File: config.mk
export PLATFORM = ihp-sg13g2
export DESIGN_NAME = branch_unit
export DESIGN_NICKNAME = d
export VERILOG_FILES = /design/src/rtl/branch_unit.sv
export SDC_FILE = /design/constraint.sdc
export NUM_CORES = 1
export LEC_CHECK = 0
export BUFFER_PORTS_ARGS = -buffer_cell sg13g2_buf_1
export CORE_ASPECT_RATIO = 1.5
export CORE_MARGIN = 22
export CORE_UTILIZATION = 25
export DETAILED_ROUTE_END_ITERATION = 10
export PLACE_DENSITY = 0.5
export SYNTH_ARGS = -nofsm -noshare
export SYNTH_HDL_FRONTEND = slang
export SYNTH_SLANG_ARGS = --single-unit
File: constraint.sdc
create_clock -name clk -period 1.8 [get_ports clk]
set_clock_uncertainty 0.15 [all_clocks]
set_input_delay 0.09 -clock clk [delete_from_list [all_inputs] [get_ports clk]]
set_output_delay 0.09 -clock clk [all_outputs]
set_load 0.05 [all_outputs]
File: src/rtl/branch_unit.sv
// Branch/jump resolution unit: compares rs/rt, resolves branches, jumps, calls and returns,
// and holds the result in an output register behind a valid/ready handshake.
module branch_unit #(
   parameter int DATA_WIDTH    = 32,
   parameter int ADDRESS_WIDTH = 6,
   parameter int RAS_DEPTH     = 4
) (
   input  logic                     clk,
   input  logic                     rst_n,
   input  logic                     flush,
   input  logic                     in_valid,
   output logic                     in_ready,
   input  logic [5:0]               opcode,
   input  logic [15:0]              imm,
   input  logic [DATA_WIDTH-1:0]    rs,
   input  logic [DATA_WIDTH-1:0]    rt,
   input  logic [ADDRESS_WIDTH:0]   pc,
   output logic                     out_valid,
   input  logic                     out_ready,
   output logic [ADDRESS_WIDTH:0]   next_pc,
   output logic                     taken,
   output logic [ADDRESS_WIDTH:0]   link_pc,
   output logic                     ras_err
);

   localparam int W  = ADDRESS_WIDTH + 1;
   localparam int PW = $clog2(RAS_DEPTH);
   localparam int CW = $clog2(RAS_DEPTH + 1);

   localparam logic [CW-1:0] CNT_FULL = CW'(RAS_DEPTH);
   localparam logic [CW-1:0] CNT_ONE  = CW'(1'b1);
   localparam logic [PW-1:0] PTR_ONE  = PW'(1'b1);
   localparam logic [W-1:0]  PC_ONE   = W'(1'b1);

   localparam logic [5:0] OP_BEQ  = 6'b001000;
   localparam logic [5:0] OP_BNE  = 6'b001001;
   localparam logic [5:0] OP_BGT  = 6'b001010;
   localparam logic [5:0] OP_BGTE = 6'b001011;
   localparam logic [5:0] OP_BLT  = 6'b001100;
   localparam logic [5:0] OP_BLTE = 6'b001101;
   localparam logic [5:0] OP_J    = 6'b001110;
   localparam logic [5:0] OP_JAL  = 6'b001111;
   localparam logic [5:0] OP_JR   = 6'b010000;
   localparam logic [5:0] OP_RET  = 6'b010001;

   logic [W-1:0]  ras_q [RAS_DEPTH];
   logic [PW-1:0] wp_q, wp_d;
   logic [CW-1:0] cnt_q, cnt_d;

   logic          out_valid_q, out_valid_d;
   logic [W-1:0]  next_pc_q, next_pc_d;
   logic          taken_q, taken_d;
   logic [W-1:0]  link_pc_q, link_pc_d;
   logic          ras_err_q, ras_err_d;

   logic          in_ready_s, accept_s;
   logic          eq_s, gt_s, lt_s;
   logic [W-1:0]  fall_s, offset_s, br_pc_s, top_s;
   logic [W-1:0]  res_pc_s, res_link_s;
   logic          res_taken_s, res_err_s, push_s, pop_s, ras_empty_s;

   assign in_ready_s  = !flush && (!out_valid_q || out_ready);
   assign accept_s    = in_valid && in_ready_s;

   assign eq_s        = (rs == rt);
   assign gt_s        = ($signed(rs) > $signed(rt));
   assign lt_s        = ($signed(rs) < $signed(rt));

   assign fall_s      = pc + PC_ONE;
   assign offset_s    = W'($signed(imm));
   assign br_pc_s     = pc + offset_s;
   assign ras_empty_s = (cnt_q == {CW{1'b0}});
   // The stack top is the entry just below the write pointer.
   assign top_s       = ras_q[wp_q - PTR_ONE];

   // Decode the request into its result and stack action.
   always_comb begin
      res_pc_s    = fall_s;
      res_taken_s = 1'b0;
      res_link_s  = {W{1'b0}};
      res_err_s   = 1'b0;
      push_s      = 1'b0;
      pop_s       = 1'b0;
      case (opcode)
         OP_BEQ:  res_taken_s = eq_s;
         OP_BNE:  res_taken_s = !eq_s;
         OP_BGT:  res_taken_s = gt_s;
         OP_BGTE: res_taken_s = !lt_s;
         OP_BLT:  res_taken_s = lt_s;
         OP_BLTE: res_taken_s = !gt_s;
         OP_J: begin
            res_pc_s    = W'(imm);
            res_taken_s = 1'b1;
         end
         OP_JAL: begin
            res_pc_s    = W'(imm);
            res_taken_s = 1'b1;
            res_link_s  = fall_s;
            push_s      = 1'b1;
         end
         OP_JR: begin
            res_pc_s    = W'(rs);
            res_taken_s = 1'b1;
         end
         OP_RET: begin
            res_taken_s = 1'b1;
            if (ras_empty_s) begin
               res_pc_s  = W'(rs);
               res_err_s = 1'b1;
            end else begin
               res_pc_s  = top_s;
               pop_s     = 1'b1;
            end
         end
         default: res_taken_s = 1'b0;
      endcase
      // Conditional branches only redirect to the offset target when taken.
      if ((opcode >= OP_BEQ) && (opcode <= OP_BLTE) && res_taken_s) begin
         res_pc_s = br_pc_s;
      end else begin
         res_pc_s = res_pc_s;
      end
   end

   // Next state of the output register and stack pointers.
   always_comb begin
      out_valid_d = out_valid_q;
      next_pc_d   = next_pc_q;
      taken_d     = taken_q;
      link_pc_d   = link_pc_q;
      ras_err_d   = ras_err_q;
      wp_d        = wp_q;
      cnt_d       = cnt_q;
      if (flush) begin
         out_valid_d = 1'b0;
         wp_d        = {PW{1'b0}};
         cnt_d       = {CW{1'b0}};
      end else if (accept_s) begin
         out_valid_d = 1'b1;
         next_pc_d   = res_pc_s;
         taken_d     = res_taken_s;
         link_pc_d   = res_link_s;
         ras_err_d   = res_err_s;
         if (push_s) begin
            wp_d  = wp_q + PTR_ONE;
            cnt_d = (cnt_q == CNT_FULL) ? cnt_q : (cnt_q + CNT_ONE);
         end else if (pop_s) begin
            wp_d  = wp_q - PTR_ONE;
            cnt_d = cnt_q - CNT_ONE;
         end else begin
            wp_d  = wp_q;
            cnt_d = cnt_q;
         end
      end else if (out_ready) begin
         out_valid_d = 1'b0;
      end else begin
         out_valid_d = out_valid_q;
      end
   end

   // Output register and stack pointer state.
   always_ff @(posedge clk or negedge rst_n) begin
      if (!rst_n) begin
         out_valid_q <= 1'b0;
         next_pc_q   <= {W{1'b0}};
         taken_q     <= 1'b0;
         link_pc_q   <= {W{1'b0}};
         ras_err_q   <= 1'b0;
         wp_q        <= {PW{1'b0}};
         cnt_q       <= {CW{1'b0}};
      end else begin
         out_valid_q <= out_valid_d;
         next_pc_q   <= next_pc_d;
         taken_q     <= taken_d;
         link_pc_q   <= link_pc_d;
         ras_err_q   <= ras_err_d;
         wp_q        <= wp_d;
         cnt_q       <= cnt_d;
      end
   end

   // Stack storage; a push when full lands on the oldest entry.
   always_ff @(posedge clk or negedge rst_n) begin
      if (!rst_n) begin
         for (int i = 0; i < RAS_DEPTH; i++) begin
            ras_q[i] <= {W{1'b0}};
         end
      end else if (accept_s && push_s) begin
         ras_q[wp_q] <= fall_s;
      end else begin
         ras_q[wp_q] <= ras_q[wp_q];
      end
   end

   assign in_ready  = in_ready_s;
   assign out_valid = out_valid_q;
   assign next_pc   = next_pc_q;
   assign taken     = taken_q;
   assign link_pc   = link_pc_q;
   assign ras_err   = ras_err_q;

endmodule

==> flow_metrics.tcl, run 1 <==
set metrics [dict create \
    synth_area_um2 7150 \
    num_antenna_cells 0 \
    fill_cells 1902 \
    relSlewSlack 0.845 \
    wl_per_cell_um 28.9 \
    power.leakage_nw 1230 \
    ir_worst_vdd_v 0.00670 \
    vias_per_cell 5.89 \
    yosys.area.top_type_share 0.343 \
    cts_root_buf "buf_8" \
    cts_sinks 50 \
    ios 116 \
    max-cap-violations 0 \
    required_ns 1.71 \
    drtIter0Drc 203 \
    timing_hold_violations_final 0 \
    synthTopCellsByArea "dfrbpq_1, mux2_1, mux4_1, xor2_1, nand2b_1" \
    dieWidth_um 182 \
    avgSynthCellArea_um2 15.7 \
    routed-via-count 3944 \
    io_buffers 106 \
    synth-warning-count 1 \
    worst_slew_pin_slew_ns 0.388 \
    fin_crit_sh 1.02 \
    rows 54 \
    ctsLongestPathBuffers 2 \
    critPathArrivalTime_ns 1.74 \
    dieArea_um2 45700 \
    netlist.top_cell.by_area "dfrbpq_1" \
    synth_cell_type_count 35 \
    outcome "complete, but fails checks" \
    final_common_cell "buf_1" \
    tns_ns -0.150 \
    nWellTaps 0 \
    first_global_vias 4089 \
    fmax_mhz 546 \
    grtUsagemetal3 0.0821 \
    critical_path.cell_chain "buf_16, xor2_1, nor4_2, nand4_1, buf_2, nor4_2, nand4_1, buf_2, mux2_2, and3_2, a21o_2, buf_8, or4_1, nand3_1" \
    final_core_util 0.322 \
    cp-start-kind "primary input" \
    ant_nets 0 \
    final_cell_area_um2 9050 \
    slew_viol_final 0 \
    grtUsagemetal4 0.000200 \
    groute.layer.metal2.usage 0.155 \
    layout-drive-gt1-share 0.0642 \
    finalWeightedCongestion 0.593 \
    clkLatencyLatePin_ns 0.18 \
    endpoint_kind "register" \
    synthCells 454 \
    start_util 0.254 \
    grt_pass1_wl_mm 29.0 \
    cts_buffers 9 \
    hold_class "in2reg" \
    dpl_cell_area_um2 8500 \
    finalNetCount 764 \
    dp_slack_ns -0.312 \
    dr.pass1.iters 4 \
    drv_fanout 0 \
    criticalPathCategory "in2reg" \
    area_growth_pct 26.7 \
    synth-seq-area-share 0.343 \
    overflow 0 \
    htreeDepth 3 \
    wl_mm 19.4 \
    p_per_area_nw_per_um2 310 \
    rsz0062_at_grt "yes" \
    cts_tree "done" \
    slowest_stage "or4_1" \
    synthFlopType "dfrbpq_1" \
    violations "negative setup slack" \
    core_area_um2 28100 \
    die_h_um 251 \
    grt_start_max_net_pins 9 \
    worst_slack_ns -0.0313 \
    grtUsageTotal 0.0571 \
    drcViolationCount 0 \
    crit_path_max_fanout 8 \
    busiest_layer "Metal2" \
    setup_violations 7 \
    antenna_found_initial 0 \
    post-route-min-period_ns 1.83 \
    layout_common_cells "buf_1, dfrbpq_1, inv_1, nand2_1, mux2_1" \
    synth_nets 552 \
    critPathMaxStageDelay_ns 0.19 \
    path_clk_slew_ns 0.03 \
    ys_seq_elements 50 \
    place.detailed.hpwl_mm 16.7 \
]
-- synthesized netlist by cell type, types with 3 or more instances --
| cell | number |
|---|---|
| mux4_1 | 13 |
| and2_1 | 11 |
| mux2_1 | 30 |
| nand2b_1 | 29 |
| inv_1 | 28 |
| nor2b_1 | 19 |
| dfrbpq_1 | 50 |
| and3_1 | 4 |
| or4_1 | 7 |
| a21o_1 | 16 |
| buf_1 | 15 |
| or2_1 | 4 |
| nand4_1 | 9 |
| nor2_1 | 26 |
| nor3_1 | 9 |
| nand3b_1 | 7 |
| xor2_1 | 21 |
| o21ai_1 | 24 |
| buf_8 | 4 |
| xnor2_1 | 17 |
| nor4_1 | 4 |
| a22oi_1 | 14 |
| nor4_2 | 3 |
| a221oi_1 | 13 |
| a21oi_1 | 20 |
| nand3_1 | 16 |
| nand2_1 | 30 |
-- final cells by class --
cell class	count	area (um2)	share of cell area
Timing Repair Buffer	224	1900	0.209
Inverter	28	154	0.0170
Clock inverter	6	32.7	0.00361
Sequential cell	50	2450	0.271
Clock buffer	9	212	0.0234
Multi-Input combinational cell	353	4310	0.476
-- worst max-delay path, delay by kind of cell --
kind                   cells  cell delay (ns)
multiplexers               1             0.15
buffers and inverters      4             0.37
AND/OR/NAND/NOR            7             0.88
XOR/XNOR                   1             0.11
AO/OA/AOI/OAI              1             0.15
-- metrics by stage --
step                hold slack [ns]  total power, mW  instances
floorplan                  -0.00415             1.91        454
global placement              0.129             2.11        646
detailed placement            0.134             2.12        646
CTS                          0.0389             2.82        666
global route                 0.0576             2.92        670
finish                       0.0405             2.81        670
-- logic make-up (layout without fill, tap and decap cells) --
kind of cell,count (synthesis),after routing,share of synthesized area
xor gates and xnor gates,38,38,0.0772
AOI/OAI and AO/OA,88,88,0.134
buffers and inverters,51,267,0.0564
muxes,45,45,0.151
and+or+nand+nor,182,182,0.238
DFF,50,50,0.343
-- power breakdown --
part | internal (mW) | switching [mW]
combinational | 0.236 | 0.291
clock | 0.378 | 0.302
sequential | 1.58 | 0.0256
-- timing repair --
action,in CTS,in global routing
hold endpoints to repair,2,0
gates cloned,0,0
hold buffers,2,0
resized for setup,11,13
pin swaps,6,12
setup buffers,3,4
setup endpoints to repair,7,8
-- layer usage --
metal   wire length [um]  up-vias  share of wire
Metal1                 -     2102              -
Metal2             11000     1778           0.57
Metal3              8010       64           0.41
Metal4               377        0          0.019
Metal5                 0        -              0
-- path summary, 6_finish.rpt --
path,to,cells after the start,slack (ns),startpoint
min in group asynchronous,ras_q[26],1,0.10,rst_n
max in group asynchronous,next_pc[5],3,1.00,rst_n
worst min-delay path,cnt_q[2],3,0.04,flush
worst max-delay path,next_pc[1],14,-0.03,rt[26]
worst min register to register,link_pc[2],2,0.14,link_pc[2]
worst max register to register,next_pc[1],8,0.35,cnt_q[0]
-- registers in the layout (all words and copies together), names as in the netlist --
register   count
out_valid      1
ras_q         28
next_pc        7
cnt_q          3
wp_q           2
taken          1
link_pc        7
ras_err        1
Note: power is estimated with default switching activity, not from simulation.
==> run 2, diff against run 1 <==
--- a/config.mk
+++ b/config.mk
@@ -11,6 +11,7 @@
 export CORE_UTILIZATION = 25
 export DETAILED_ROUTE_END_ITERATION = 10
 export PLACE_DENSITY = 0.5
+export SKIP_CTS_REPAIR_TIMING = 1
 export SYNTH_ARGS = -nofsm -noshare
 export SYNTH_HDL_FRONTEND = slang
 export SYNTH_SLANG_ARGS = --single-unit
==> run 2 against run 1 <==
Effect of this change:
- largest power group unchanged
- critical path type unchanged
- the run ends with negative hold slack, negative setup slack unresolved
- worst setup slack worse by 0.0025 ns
- largest cell class unchanged
- global-route usage hardly changed
- maximum frequency is 0.14% lower
==> flow_metrics.tcl, run 2 (synthesis results as in run 1) <==
set metrics [dict create \
    layout_common_cells "buf_1, dfrbpq_1, inv_1, nand2_1, mux2_1" \
    dp.cells 646 \
    drv_fanout 0 \
    final_core_util 0.321 \
    tns_ns -0.133 \
    path_clk_slew_ns 0.03 \
    nWellTaps 0 \
    relSlewSlack 0.848 \
    worst_slack_ns -0.0338 \
    finalWeightedCongestion 0.593 \
    grt_start_max_net_pins 9 \
    drcViolationCount 0 \
    io_buffers 106 \
    power.leakage_nw 1230 \
    groute.layer.metal2.usage 0.153 \
    ir_worst_vdd_v 0.00669 \
    outcome "complete, but fails checks" \
    grtUsageTotal 0.0567 \
    overflow 0 \
    layout-drive-gt1-share 0.0628 \
    die_h_um 251 \
    final_common_cell "buf_1" \
    worst_slew_pin_slew_ns 0.382 \
    clkLatencyLatePin_ns 0.18 \
    cts_tree "done" \
    dieWidth_um 182 \
    ctsLongestPathBuffers 2 \
    cts_buffers 9 \
    total_power_mw 2.81 \
    fmax_mhz 545 \
    critPathArrivalTime_ns 1.74 \
    ios 116 \
    final_cell_area_um2 9040 \
    final_cells 669 \
    cts_sinks 50 \
    criticalPathCategory "in2reg" \
    endpoint_kind "register" \
    place.detailed.hpwl_mm 16.7 \
    finalNetCount 763 \
    start_util 0.254 \
    post-route-min-period_ns 1.83 \
    dp_slack_ns -0.312 \
    grtUsagemetal3 0.0822 \
    ant_nets 0 \
    worst_hold_slack_ns -0.00211 \
    busiest_layer "Metal2" \
    multi_input_area_um2 4310 \
    wl_per_cell_um 28.9 \
    p_per_area_nw_per_um2 311 \
    grtUsagemetal4 0.000200 \
    htreeDepth 3 \
    wl_mm 19.3 \
    hold_class "in2reg" \
    cp-start-kind "primary input" \
    drtIter0Drc 197 \
    fill_cells 1904 \
    dieArea_um2 45700 \
    vias_per_cell 5.87 \
    dpl_cell_area_um2 8500 \
    rsz0062_at_grt "yes" \
    largest_reg_flops 28 \
    regMostFlops "ras_q" \
    first_global_vias 4065 \
    antenna_found_initial 0 \
    crit_path_max_fanout 4 \
    routed-via-count 3925 \
    slew_viol_final 0 \
    required_ns 1.71 \
    regArea_um2 2450 \
    timing_hold_violations_final 1 \
    dr.pass1.iters 4 \
    cts_root_buf "buf_8" \
    core_area_um2 28100 \
    num_antenna_cells 0 \
    max-cap-violations 0 \
    violations "negative hold slack, negative setup slack" \
    fin_crit_sh 1.02 \
    area_growth_pct 26.5 \
    rows 54 \
    grt_pass1_wl_mm 28.8 \
    setup_violations 6 \
]
run 2: cell types whose count changed in the layout (fill, tap and decap cells not counted):
cell	change
buf_2	-1
nor2b_1	+1
buf_4	-1
dlygate4sd3_1	-1
buf_16	-1
buf_8	+3
nor2b_2	-1
run 2: layout make-up:
class | count | area share
clock buffer | 9 | 0.0235
multi-input combinational | 353 | 0.477
sequential | 50 | 0.271
clock inverter | 6 | 0.00361
timing repair buffer | 223 | 0.208
inverter | 28 | 0.0171
run 2: worst max-delay path, cell delays in order:
cell and delay (ns):
buf_16 0.06, xor2_1 0.11, nor4_2 0.17, nand4_1 0.11
buf_2 0.11, nor4_2 0.11, nand4_1 0.11, buf_2 0.11
mux2_2 0.15, and3_2 0.10, a21o_2 0.17, buf_8 0.09
or4_1 0.19, nand3_1 0.04
run 2: worst paths after layout:
path	end	slack, ns	cells after the start	from
worst max-delay path	next_pc[0]	-0.03	14	rt[26]
worst min-delay path	out_valid	-0.002	4	out_ready
worst max register to register	next_pc[4]	0.39	6	wp_q[1]
worst min register to register	link_pc[2]	0.14	2	link_pc[2]
max in group asynchronous	next_pc[5]	1.02	3	rst_n
min in group asynchronous	ras_q[26]	0.07	1	rst_n
run 2: layer usage:
metal	routed length, um	share of wire
Metal5	0	0
Metal4	536	0.028
Metal3	7990	0.41
Metal2	10800	0.56
run 2: power by group:
part	internal (mW)	switching (mW)
clock network	0.378	0.302
logic	0.236	0.290
registers	1.58	0.0254
